[config.mk]
export PLATFORM = ihp-sg13g2
export DESIGN_NAME = modular_subtractor_kyber_pipe
export DESIGN_NICKNAME = d
export VERILOG_FILES = /design/src/rtl/modular_subtractor_kyber_pipe.sv
export SDC_FILE = /design/constraint.sdc
export NUM_CORES = 1
export LEC_CHECK = 0
export ABC_AREA = 1
export ABC_CLOCK_PERIOD_IN_PS = 1630
export BUFFER_PORTS_ARGS = -buffer_cell sg13g2_buf_2
export CAP_MARGIN = 20
export CORE_AREA = 20 20 100 103
export CTS_BUF_LIST = sg13g2_buf_16
export DETAILED_ROUTE_END_ITERATION = 16
export DIE_AREA = 0 0 120 123
export PLACE_DENSITY = 0.9
export SETUP_SLACK_MARGIN = 0.3
export SKIP_LAST_GASP = 1
export SLEW_MARGIN = 15
export SYNTH_ARGS = -nofsm -noshare
export SYNTH_HDL_FRONTEND = slang
export SYNTH_SLANG_ARGS = --single-unit
[constraint.sdc]
create_clock -name clk -period 1.63 [get_ports clk]
set_input_delay 0.0815 -clock clk [delete_from_list [all_inputs] [get_ports clk]]
set_output_delay 0.0815 -clock clk [all_outputs]
set_load 0.02 [all_outputs]
[src/rtl/modular_subtractor_kyber_pipe.sv]
// Two-stage streaming (inp1 - inp2) mod Q for Kyber with valid/ready on both sides.
// Optional KYBER_SUB_RANGE_CHK_EN adds range_err, flagging operands >= Q alongside their result.
`timescale 1ns/1ps
module modular_subtractor_kyber_pipe #(
  parameter int unsigned WIDTH = 12,
  parameter int unsigned Q     = 3329
) (
  input  logic             clk,
  input  logic             rst,
  input  logic             in_valid,
  output logic             in_ready,
  input  logic [WIDTH-1:0] inp1,
  input  logic [WIDTH-1:0] inp2,
  output logic             out_valid,
  input  logic             out_ready,
  output logic [WIDTH-1:0] out
`ifdef KYBER_SUB_RANGE_CHK_EN
  ,
  output logic             range_err
`endif
);

  localparam logic signed [WIDTH+1:0] Q_S   = (WIDTH+2)'(Q);
  localparam logic signed [WIDTH+1:0] NEG_Q = -Q_S;
  localparam logic signed [WIDTH+1:0] Q2_S  = (WIDTH+2)'(2 * Q);
  localparam logic [WIDTH-1:0]        Q_U   = WIDTH'(Q);

  logic                    s1_valid;
  logic signed [WIDTH:0]   s1_diff;
  logic                    s1_load;
  logic                    s2_load;
  logic signed [WIDTH+1:0] diff_ext;
  logic signed [WIDTH+1:0] fixed;

  assign s2_load  = !out_valid || out_ready;
  assign s1_load  = !s1_valid || s2_load;
  assign in_ready = s1_load;

  // One extra sign bit keeps d + 2Q representable for the most negative difference.
  always_comb begin
    diff_ext = {s1_diff[WIDTH], s1_diff};
    fixed    = diff_ext;
    if (diff_ext < NEG_Q)
      fixed = diff_ext + Q2_S;
    else if (diff_ext[WIDTH+1])
      fixed = diff_ext + Q_S;
    else if (diff_ext >= Q_S)
      fixed = diff_ext - Q_S;
  end

  always_ff @(posedge clk or posedge rst) begin
    if (rst) begin
      s1_valid <= 1'b0;
      s1_diff  <= '0;
    end else if (s1_load) begin
      s1_valid <= in_valid;
      if (in_valid)
        s1_diff <= $signed({1'b0, inp1} - {1'b0, inp2});
    end
  end

  always_ff @(posedge clk or posedge rst) begin
    if (rst) begin
      out_valid <= 1'b0;
      out       <= '0;
    end else if (s2_load) begin
      out_valid <= s1_valid;
      if (s1_valid)
        out <= WIDTH'(fixed);
    end
  end

`ifdef KYBER_SUB_RANGE_CHK_EN
  logic s1_flag;
  logic s2_flag;

  always_ff @(posedge clk or posedge rst) begin
    if (rst) begin
      s1_flag <= 1'b0;
      s2_flag <= 1'b0;
    end else begin
      if (s1_load && in_valid)
        s1_flag <= (inp1 >= Q_U) || (inp2 >= Q_U);
      if (s2_load && s1_valid)
        s2_flag <= s1_flag;
    end
  end

  assign range_err = out_valid && s2_flag;
`endif

endmodule
==> flow_metrics.tcl, run 1 <==
set metrics [dict create \
    cts_hold_buffers 0 \
    ant_nets 0 \
    worst_ep_arrival_time_ns 1.59 \
    start_util_pct 54.7 \
    top_level_ports 42 \
    die_x_um 120 \
    drt_iter0_markers 204 \
    drv_fanout 0 \
    ys.flop_type "dfrbpq_1" \
    finalCriticalPeriod_ns 1.59 \
    synthTopCellsByCount "inv_1 (41), nand2_1 (37), a21oi_1 (36)" \
    end_kind "flip-flop" \
    dr.pass1.iters 4 \
    tightest_slew_ns 0.238 \
    place_congestion 0.508 \
    synth_area_mm2 0.00346 \
    hold_depth 3 \
    worstPathMaxFanout 4 \
    fillerInstances 283 \
    rows 21 \
    fin_nets 413 \
    ir_drop_v 0.00417 \
    cts_made_buffers 5 \
    ys_top_cells_by_area "dfrbpq_1 (38%), a21oi_1 (9.4%), xnor2_1 (8.0%), nand2_1 (7.8%), inv_1 (6.5%)" \
    h-tree-depth 2 \
    die_area_mm2 0.0148 \
    startpoint_type "flip-flop" \
    post-dp-hpwl_um 4950 \
    hold_ws_ns 0.164 \
    skew_ns 0.00164 \
    cts-root-buf "buf_16" \
    drv_slew 0 \
    path_delay_family "simple AND/OR/NAND/NOR gates" \
    grt_antenna_before_repair 0 \
    drc 0 \
    finalWirelength_um 9050 \
    wire_per_inst_um 23.4 \
    outcome "finished, final reports clean" \
    slowest_stage "dfrbpq_2" \
    hold_violations 0 \
    cp_data_required_time_ns 1.63 \
    grt_max_degree 9 \
    critical_path_class "flip-flop to flip-flop" \
    diodes 0 \
    die_h_um 123 \
    clk_latency_ns 0.14 \
    synth_nets 298 \
    grt_use_total_pct 7.22 \
    via_per_inst 6.07 \
    grt_pass1_wl_um 12000 \
    hold_path_end "s1_valid" \
    ys_ff_latch 27 \
    rrSetupSlack_ns 0.04 \
    grt_pass1_vias 2010 \
    r2r_cells 15 \
    ys_warn_count 1 \
    yosysUniqueCellTypes 25 \
    cp_cell_sequence "buf_2, inv_2, nand4_1, buf_2, nor2_2, nand2_2, nand3_1, nand2_2, buf_4, buf_8, nand3_1, o21ai_1, nand3_1, nand3_1, a22oi_1" \
    syn_area_per_cell_um2 12.8 \
    finalSetupViolations 0 \
    maxSlewHeadroom_pct 90.5 \
    area_growth_pct 36.1 \
    cts_tree "built" \
    grt_remaining_overflow 0 \
    yosysMostFrequentCell "inv_1" \
    syn_inst 270 \
    synth_top_cell_area_share_pct 38.2 \
    r2r_end "out[3]" \
    r2r-start "s1_diff[2]" \
    cts.clk_slew.worst_paths_ns 0.02 \
    clockBufferDepth 2 \
    crit_start "s1_diff[2]" \
    drive_gt1_share_pct 25.4 \
    core_area_mm2 0.00633 \
    fmax_mhz 630 \
    rsz0062_at_grt "yes" \
    p_leak_uw 0.136 \
    path_buf_inv 5 \
    port_buffers 41 \
    clock-sinks 27 \
    slowest_delay_ns 0.19 \
    dpl_cell_area_mm2 0.00387 \
    final_cell_area_mm2 0.00471 \
    cp_common_cell "nand3_1" \
    final.period_utilization_pct 97.4 \
    p_per_area_mw_per_mm2 566 \
    cap_viol_max_count 0 \
    seq_area_frac_synth_pct 38.2 \
    hold_start "in_valid" \
    synth_area_leader_cell "dfrbpq_1" \
    nWellTaps 0 \
    dr_total_vias 2343 \
    min_path_type "primary input to flip-flop" \
]
-- registers in the layout, indices dropped and copies added, names as in the netlist --
register   count
s1_diff       13
s1_valid       1
out           12
out_valid      1
-- stage by stage --
| step | total power, uW | TNS (ns) | std cells | util [%] | worst slack, ns |
|---|---|---|---|---|---|
| floorplan | 1630 | 0 | 270 | - | 0.223 |
| global placement | 1810 | 0 | 318 | 61.2 | 0.137 |
| detailed placement | 1840 | 0 | 318 | 61.2 | 0.0349 |
| CTS | 2560 | 0 | 361 | 70.3 | 0.195 |
| global route | 2780 | -0.0846 | 386 | 74.5 | -0.0480 |
| finish | 2670 | 0 | 386 | 74.5 | 0.0426 |
-- where the power goes --
group | switching [uW] | internal (uW) | total, uW
registers | 81.8 | 1120 | 1200
clock network | 195 | 452 | 647
logic | 486 | 333 | 819
-- area by class of cell --
cell class | instances | area, um2 | area share, %
multi-input cells | 195 | 1930 | 41.0
clock buffers | 5 | 227 | 4.82
clock inverters | 3 | 16.3 | 0.347
flip-flops and latches | 27 | 1330 | 28.2
inverters | 43 | 263 | 5.59
repair buffers | 113 | 943 | 20.0
-- layout by cell type (no fill, tap or decap), types with 2 or more instances in the layout --
| cell | count |
|---|---|
| dfrbpq_2 | 4 |
| buf_16 | 5 |
| nor2_2 | 8 |
| a21o_1 | 4 |
| dfrbpq_1 | 23 |
| nand2b_1 | 8 |
| nor3_1 | 3 |
| o21ai_1 | 17 |
| nand2_2 | 17 |
| xor2_1 | 3 |
| inv_2 | 6 |
| nand2_1 | 27 |
| nor2b_1 | 5 |
| nand3_1 | 15 |
| a21oi_1 | 33 |
| a22oi_1 | 4 |
| buf_2 | 46 |
| nor2_1 | 22 |
| xnor2_1 | 19 |
| a21oi_2 | 5 |
| inv_1 | 38 |
| buf_1 | 64 |
| buf_8 | 2 |
-- cells by family (layout without fill, tap and decap cells) --
kind of cell	count (synthesis)	count (layout)	share of synthesized area, %
buf+inv	48	164	8.44
mux	1	1	0.524
compound gates	64	64	17.9
flops	27	27	38.2
simple gates	108	108	25.7
xor+xnor	22	22	9.23
-- metal layers --
layer | track usage [%] | vias up | routed length, um
Metal5 | 0 | - | 20
Metal2 | 19.4 | 1029 | 4450
Metal1 | - | 1126 | -
Metal4 | 0.534 | 6 | 1200
Metal3 | 10.0 | 182 | 3380
-- worst register-to-register path, stage delays in order, from the launching register on --
cell      delay, ns
dfrbpq_2       0.19
buf_2          0.09
inv_2          0.04
nand4_1        0.05
buf_2          0.11
nor2_2         0.05
nand2_2        0.04
nand3_1        0.12
nand2_2        0.08
buf_4          0.11
buf_8          0.07
nand3_1        0.11
o21ai_1        0.14
nand3_1        0.11
nand3_1        0.08
a22oi_1        0.08
-- worst max-delay path by stage --
stage,end,cells past startpoint
global placement,out[5],13
global route,out[3],14
CTS,out[2],13
detailed placement,out[2],13
floorplan,out[6],13
finish,out[3],15
-- repair_timing --
item | CTS | global route
cloned | 0 | 0
gates resized for setup | 16 | 19
endpoints found under the setup margin | 15 | 16
pin swaps | 15 | 21
setup buffers | 35 | 25
Power figures use the tool's default switching activity.
==> run 2, diff against run 1 <==
--- a/config.mk
+++ b/config.mk
@@ -5,16 +5,16 @@
 export SDC_FILE = /design/constraint.sdc
 export NUM_CORES = 1
 export LEC_CHECK = 0
-export ABC_AREA = 1
 export ABC_CLOCK_PERIOD_IN_PS = 1630
 export BUFFER_PORTS_ARGS = -buffer_cell sg13g2_buf_2
 export CAP_MARGIN = 20
-export CORE_AREA = 20 20 100 103
+export CORE_AREA = 20 20 102 105
 export CTS_BUF_LIST = sg13g2_buf_16
 export DETAILED_ROUTE_END_ITERATION = 16
-export DIE_AREA = 0 0 120 123
+export DIE_AREA = 0 0 122 125
 export PLACE_DENSITY = 0.9
 export SETUP_SLACK_MARGIN = 0.3
+export SKIP_CTS_REPAIR_TIMING = 1
 export SKIP_LAST_GASP = 1
 export SLEW_MARGIN = 15
 export SYNTH_ARGS = -nofsm -noshare
==> run 2 against run 1 <==
Effect of this change: via count shrank 13%; hold slack lost 0.045 ns; clock-buffer cell count is the same; wire length shrank 21%; die area grew 3.3%; sequential share of layout area grew 0.53 points; critical path type unchanged; clock skew grew 0.0018 ns; non-clock buffer count shrank 27; core utilization shrank 2.8 points.
==> flow_metrics.tcl, run 2 <==
set metrics [dict create \
    outcome "finished, final reports clean" \
    drt_iter0_markers 95 \
    yosysUniqueCellTypes 30 \
    seq_area_frac_synth_pct 35.9 \
    layoutNonFillerInstCount 340 \
    worst_ep_arrival_time_ns 1.47 \
    ys_ff_latch 27 \
    top_level_ports 42 \
    post-dp-hpwl_um 5620 \
    synth_nets 285 \
    cts_made_buffers 5 \
    finalSetupViolations 0 \
    grt_max_degree 9 \
    synth_top_cell_area_share_pct 35.9 \
    grt_pass1_vias 1789 \
    critical_path_class "flip-flop to flip-flop" \
    slowest_delay_ns 0.19 \
    skew_ns 0.00348 \
    netSwitchingPower_uw 676 \
    diodes 0 \
    ant_nets 0 \
    power_frac_clock_pct 24.2 \
    register_area_mm2 0.00134 \
    drv_fanout 0 \
    worstPathMaxFanout 4 \
    ys.flop_type "dfrbpq_1" \
    ys_warn_count 1 \
    end_kind "flip-flop" \
    clock-sinks 27 \
    setup_ws_ns 0.178 \
    startpoint_type "flip-flop" \
    hold_violations 0 \
    die_x_um 122 \
    fmax_mhz 688 \
    p_seq_share_pct 46.4 \
    rsz0062_at_grt "yes" \
    clk_latency_ns 0.14 \
    post-place-ws_ns 0.0860 \
    wl_metal2_um 3950 \
    drive_gt1_share_pct 22.6 \
    core_area_mm2 0.00648 \
    grt_use_total_pct 6.07 \
    grt_antenna_before_repair 0 \
    cp_cell_sequence "buf_8, nor4_2, a21oi_1, o21ai_1, buf_2, nor2_1, a22oi_1, o21ai_1, mux2_1, mux2_1" \
    combPwrFrac_pct 29.4 \
    dr_wl_metal4_um 481 \
    rows 21 \
    drv_slew 0 \
    place_congestion 0.525 \
    port_buffers 41 \
    area_growth_pct 26.2 \
    p_int_uw 1950 \
    reg.largest.list "s1_diff x13, out x12" \
    fin_nets 367 \
    ir_drop_v 0.00332 \
    fin_util_pct 71.7 \
    synth_area_leader_cell "dfrbpq_1" \
    hold_ws_ns 0.119 \
    dr_total_vias 2035 \
    nWellTaps 0 \
    via_per_inst 5.99 \
    finalWirelength_um 7190 \
    top_register "s1_diff" \
    cp_data_required_time_ns 1.65 \
    dr.pass1.iters 4 \
    largest_reg_flops 13 \
    final.period_utilization_pct 89.1 \
    start_util_pct 56.8 \
    grt_pass1_wl_um 10500 \
    wire_per_inst_um 21.2 \
    clockBufferDepth 2 \
    most-common-layout-cells "buf_2 (42), buf_1 (39), o21ai_1 (31)" \
    h-tree-depth 2 \
    multiInputGateArea_mm2 0.00216 \
    cap_viol_max_count 0 \
    switching_share_pct 25.8 \
    p_per_area_mw_per_mm2 565 \
    synth_area_mm2 0.00368 \
    setup-tns-final_ns 0 \
    finalCriticalPeriod_ns 1.45 \
    p_leak_uw 0.145 \
    final_common_cell "buf_2" \
    tightest_slew_ns 0.321 \
    die_area_mm2 0.0153 \
    drc 0 \
    wl_metal3_um 2760 \
    syn_area_per_cell_um2 14.3 \
    slowest_stage "dfrbpq_2" \
    cts.clk_slew.worst_paths_ns 0.02 \
    grt_remaining_overflow 0 \
    cts_tree "built" \
    syn_inst 257 \
    ys_top_cells_by_area "dfrbpq_1 (36%), o21ai_1 (7.6%), xnor2_1 (6.3%), nand2_1 (6.1%), mux2_1 (4.4%)" \
    maxSlewHeadroom_pct 87.2 \
    cts-root-buf "buf_16" \
    min_path_type "primary input to flip-flop" \
    die_h_um 125 \
    synthTopCellsByCount "nand2_1 (31), o21ai_1 (31), dfrbpq_1 (27)" \
    dp_cells 314 \
    fillerInstances 329 \
]
## run 2: cell types whose count changed after synthesis, moves of 4 or more
cell | previous run | this run
nand2_1 | 37 | 31
nor3_1 | 4 | 8
nor2b_1 | 5 | 9
nand2b_1 | 8 | 17
mux2_1 | 1 | 9
a21oi_1 | 36 | 15
nand3_1 | 15 | 9
inv_1 | 41 | 15
nor2_2 | 4 | 0
nand2_2 | 7 | 1
xor2_1 | 3 | 9
nor2_1 | 26 | 16
o21ai_1 | 17 | 31
## run 2: layout make-up
| type | count | area share, % |
|---|---|---|
| Clock buffer | 5 | 4.88 |
| Sequential cell | 27 | 28.8 |
| Inverter | 15 | 1.80 |
| Clock inverter | 3 | 0.352 |
| Multi-Input combinational cell | 204 | 46.4 |
| Timing Repair Buffer | 86 | 17.8 |
## run 2: logic make-up (layout without fill, tap and decap cells)
logic type,after synthesis,in the layout,synth area share [%]
buffers and inverters,26,109,6.81
multiplexers,9,9,4.44
AND/OR/NAND/NOR,107,107,25.8
XOR/XNOR,25,25,9.86
flip-flops,27,27,35.9
AO/OA/AOI/OAI,63,63,17.2
## run 2: power by group through the flow
stage               combinational, uW  clock, uW  sequential, uW
floorplan                         450          0            1270
finish                            772        634            1220
global route                      842        668            1230
global placement                  670          0            1210
detailed placement                700          0            1220
CTS                               702        641            1220
## run 2: final timing paths
check                      slack (ns)        from          to  cells after the start
setup reg to reg                 0.18  s1_diff[7]      out[3]                     10
setup / recovery                 0.18  s1_diff[7]      out[3]                     10
max in group asynchronous        0.87         rst  s1_diff[3]                      4
min in group asynchronous        0.24         rst      out[9]                      2
hold reg to reg                  0.28      out[1]      out[1]                      2
hold / removal                   0.12    in_valid    s1_valid                      2
## run 2: per-stage QoR
| stage | total power (uW) | area [um2] |
|---|---|---|
| 3_3_place_gp | 1880 | 4080 |
| 6_report | 2620 | 4640 |
| 4_1_cts | 2560 | 4330 |
| 3_5_place_dp | 1920 | 4080 |
| 5_1_grt | 2740 | 4640 |
| 2_1_floorplan | 1720 | 3680 |
## run 2: layer usage
| metal | part of all wire (%) | GRT usage [%] | vias to the layer above |
|---|---|---|---|
| Metal5 | 0 | 0 | - |
| Metal4 | 6.7 | 0 | 0 |
| Metal3 | 38 | 8.64 | 89 |
| Metal2 | 55 | 16.4 | 883 |
| Metal1 | - | - | 1063 |
## run 2: critical path, delay by kind of cell (launching register included)
kind / cells / cell delay (ns)
mux: 2 / 0.23
flops: 1 / 0.19
buf+inv: 2 / 0.23
simple gates: 2 / 0.26
compound gates: 4 / 0.42
==> run 3, diff against run 2 <==
--- a/config.mk
+++ b/config.mk
@@ -5,14 +5,16 @@
 export SDC_FILE = /design/constraint.sdc
 export NUM_CORES = 1
 export LEC_CHECK = 0
+export ABC_AREA = 1
 export ABC_CLOCK_PERIOD_IN_PS = 1630
 export BUFFER_PORTS_ARGS = -buffer_cell sg13g2_buf_2
 export CAP_MARGIN = 20
-export CORE_AREA = 20 20 102 105
+export CORE_AREA = 20 20 100 103
 export CTS_BUF_LIST = sg13g2_buf_16
 export DETAILED_ROUTE_END_ITERATION = 16
-export DIE_AREA = 0 0 122 125
+export DIE_AREA = 0 0 120 123
 export PLACE_DENSITY = 0.9
+export RECOVER_POWER = 100
 export SETUP_SLACK_MARGIN = 0.3
 export SKIP_CTS_REPAIR_TIMING = 1
 export SKIP_LAST_GASP = 1
==> run 3 against run 2 <==
Effect of this change: register-to-register slack got worse by 0.15 ns; flip-flop and latch count unchanged; final cell count grew 7.1%; critical path type unchanged; largest power group unchanged; highest routed layer unchanged.
==> flow_metrics.tcl, run 3 (synthesis results as in run 1) <==
set metrics [dict create \
    outcome "finished, final reports clean" \
    hold_path_end "s1_valid" \
    diodes 0 \
    drive_gt1_share_pct 18.1 \
    cts.clk_slew.worst_paths_ns 0.02 \
    wl_metal2_um 4020 \
    largest_reg_flops 13 \
    cts_tree "built" \
    fillerInstances 314 \
    cp_data_required_time_ns 1.64 \
    multiInputGateArea_mm2 0.00191 \
    fmax_mhz 623 \
    area_growth_pct 28.3 \
    drc 0 \
    worstPathMaxFanout 6 \
    post-place-ws_ns 0.0349 \
    grt_remaining_overflow 0 \
    die_h_um 123 \
    drv_slew 0 \
    r2r_end "out[6]" \
    startpoint_type "flip-flop" \
    final.period_utilization_pct 98.5 \
    highest_layer "Metal4" \
    cts_made_buffers 5 \
    ir_drop_v 0.00399 \
    rsz0062_at_grt "yes" \
    p_int_uw 1840 \
    grt_pass1_vias 1793 \
    p_leak_uw 0.146 \
    drv_fanout 0 \
    final_cell_area_mm2 0.00444 \
    ant_nets 0 \
    finalSetupViolations 0 \
    most-common-layout-cells "buf_1 (64), inv_1 (41), nand2_1 (32)" \
    start_util_pct 54.7 \
    post-dp-hpwl_um 4950 \
    reg.largest.list "s1_diff x13, out x12" \
    grt_pass1_wl_um 10000 \
    layoutNonFillerInstCount 364 \
    slowest_delay_ns 0.19 \
    hold_violations 0 \
    wl_metal3_um 2880 \
    fin_util_pct 70.2 \
    r2r-start "s1_diff[2]" \
    worst_ep_arrival_time_ns 1.62 \
    combPwrFrac_pct 28.1 \
    nWellTaps 0 \
    p_per_area_mw_per_mm2 572 \
    dp_cells 318 \
    rrSetupSlack_ns 0.02 \
    drt_iter0_markers 112 \
    h-tree-depth 2 \
    grt_max_degree 9 \
    register_area_mm2 0.00133 \
    fin_nets 391 \
    top_register "s1_diff" \
    final_common_cell "buf_1" \
    power_frac_clock_pct 25.0 \
    dr_wl_metal4_um 355 \
    hold_start "in_valid" \
    min_path_type "primary input to flip-flop" \
    die_x_um 120 \
    switching_share_pct 27.4 \
    dr.pass1.iters 4 \
    place_congestion 0.508 \
    tightest_slew_ns 0.232 \
    r2r_cells 13 \
    top_level_ports 42 \
    dpl_cell_area_mm2 0.00387 \
    via_per_inst 5.63 \
    die_area_mm2 0.0148 \
    netSwitchingPower_uw 696 \
    end_kind "flip-flop" \
    port_buffers 41 \
    finalCriticalPeriod_ns 1.61 \
    finalWirelength_um 7250 \
    cts-root-buf "buf_16" \
    clock-sinks 27 \
    grt_antenna_before_repair 0 \
    clk_latency_ns 0.13 \
    clockBufferDepth 2 \
    cap_viol_max_count 0 \
    critical_path_class "flip-flop to flip-flop" \
    setup_ws_ns 0.0238 \
    skew_ns 0.00133 \
    slowest_stage "dfrbpq_2" \
    core_area_mm2 0.00633 \
    wire_per_inst_um 19.9 \
    rows 21 \
    hold_ws_ns 0.127 \
    hold_depth 3 \
    p_seq_share_pct 46.9 \
    grt_use_total_pct 5.94 \
    maxSlewHeadroom_pct 90.8 \
    dr_total_vias 2050 \
    cp_cell_sequence "nand3_1, nor2_2, nand2_2, nor2_2, nand2_2, o21ai_1, a21oi_2, nand2_2, nor2_2, a21oi_2, o21ai_1, xnor2_1, a21oi_1" \
]
## run 3: stage by stage
step | TNS, ns | power (uW)
2_1_floorplan | 0 | 1630
3_3_place_gp | 0 | 1810
3_5_place_dp | 0 | 1840
4_1_cts | 0 | 2490
5_1_grt | -0.228 | 2670
6_report | 0 | 2540
## run 3: worst max-delay path by stage
stage,startpoint,to,slack (ns),depth (start not counted)
detailed placement,s1_diff[1],out[2],0.03,13
CTS,s1_diff[1],out[2],0.03,13
finish,s1_diff[2],out[6],0.02,13
floorplan,s1_diff[1],out[6],0.22,13
global route,s1_diff[3],out[6],-0.08,13
global placement,s1_diff[2],out[5],0.14,13
## run 3: layout make-up
type	count	area share, %
timing repair buffer	91	16.0
inverter	43	5.56
multi-input combinational	195	43.1
clock buffer	5	5.11
clock inverter	3	0.368
sequential	27	29.9
## run 3: metal layers
layer | track usage [%] | up-vias
Metal1 | - | 1079
Metal3 | 9.19 | 68
Metal2 | 15.1 | 903
Metal5 | 0 | -
Metal4 | 0.126 | 0
## run 3: power by group through the flow
stage          Combinational, uW  Clock (uW)  Sequential (uW)
3_5_place_dp                 639           0             1200
3_3_place_gp                 621           0             1190
6_report                     713         636             1190
5_1_grt                      787         673             1210
2_1_floorplan                377           0             1250
4_1_cts                      647         646             1200
## run 3: critical path: cells and delay by family, from the launching register on
kind / cells / cell delay, ns
compound gates: 5 / 0.59
xor+xnor: 1 / 0.11
flops: 1 / 0.19
simple gates: 7 / 0.59
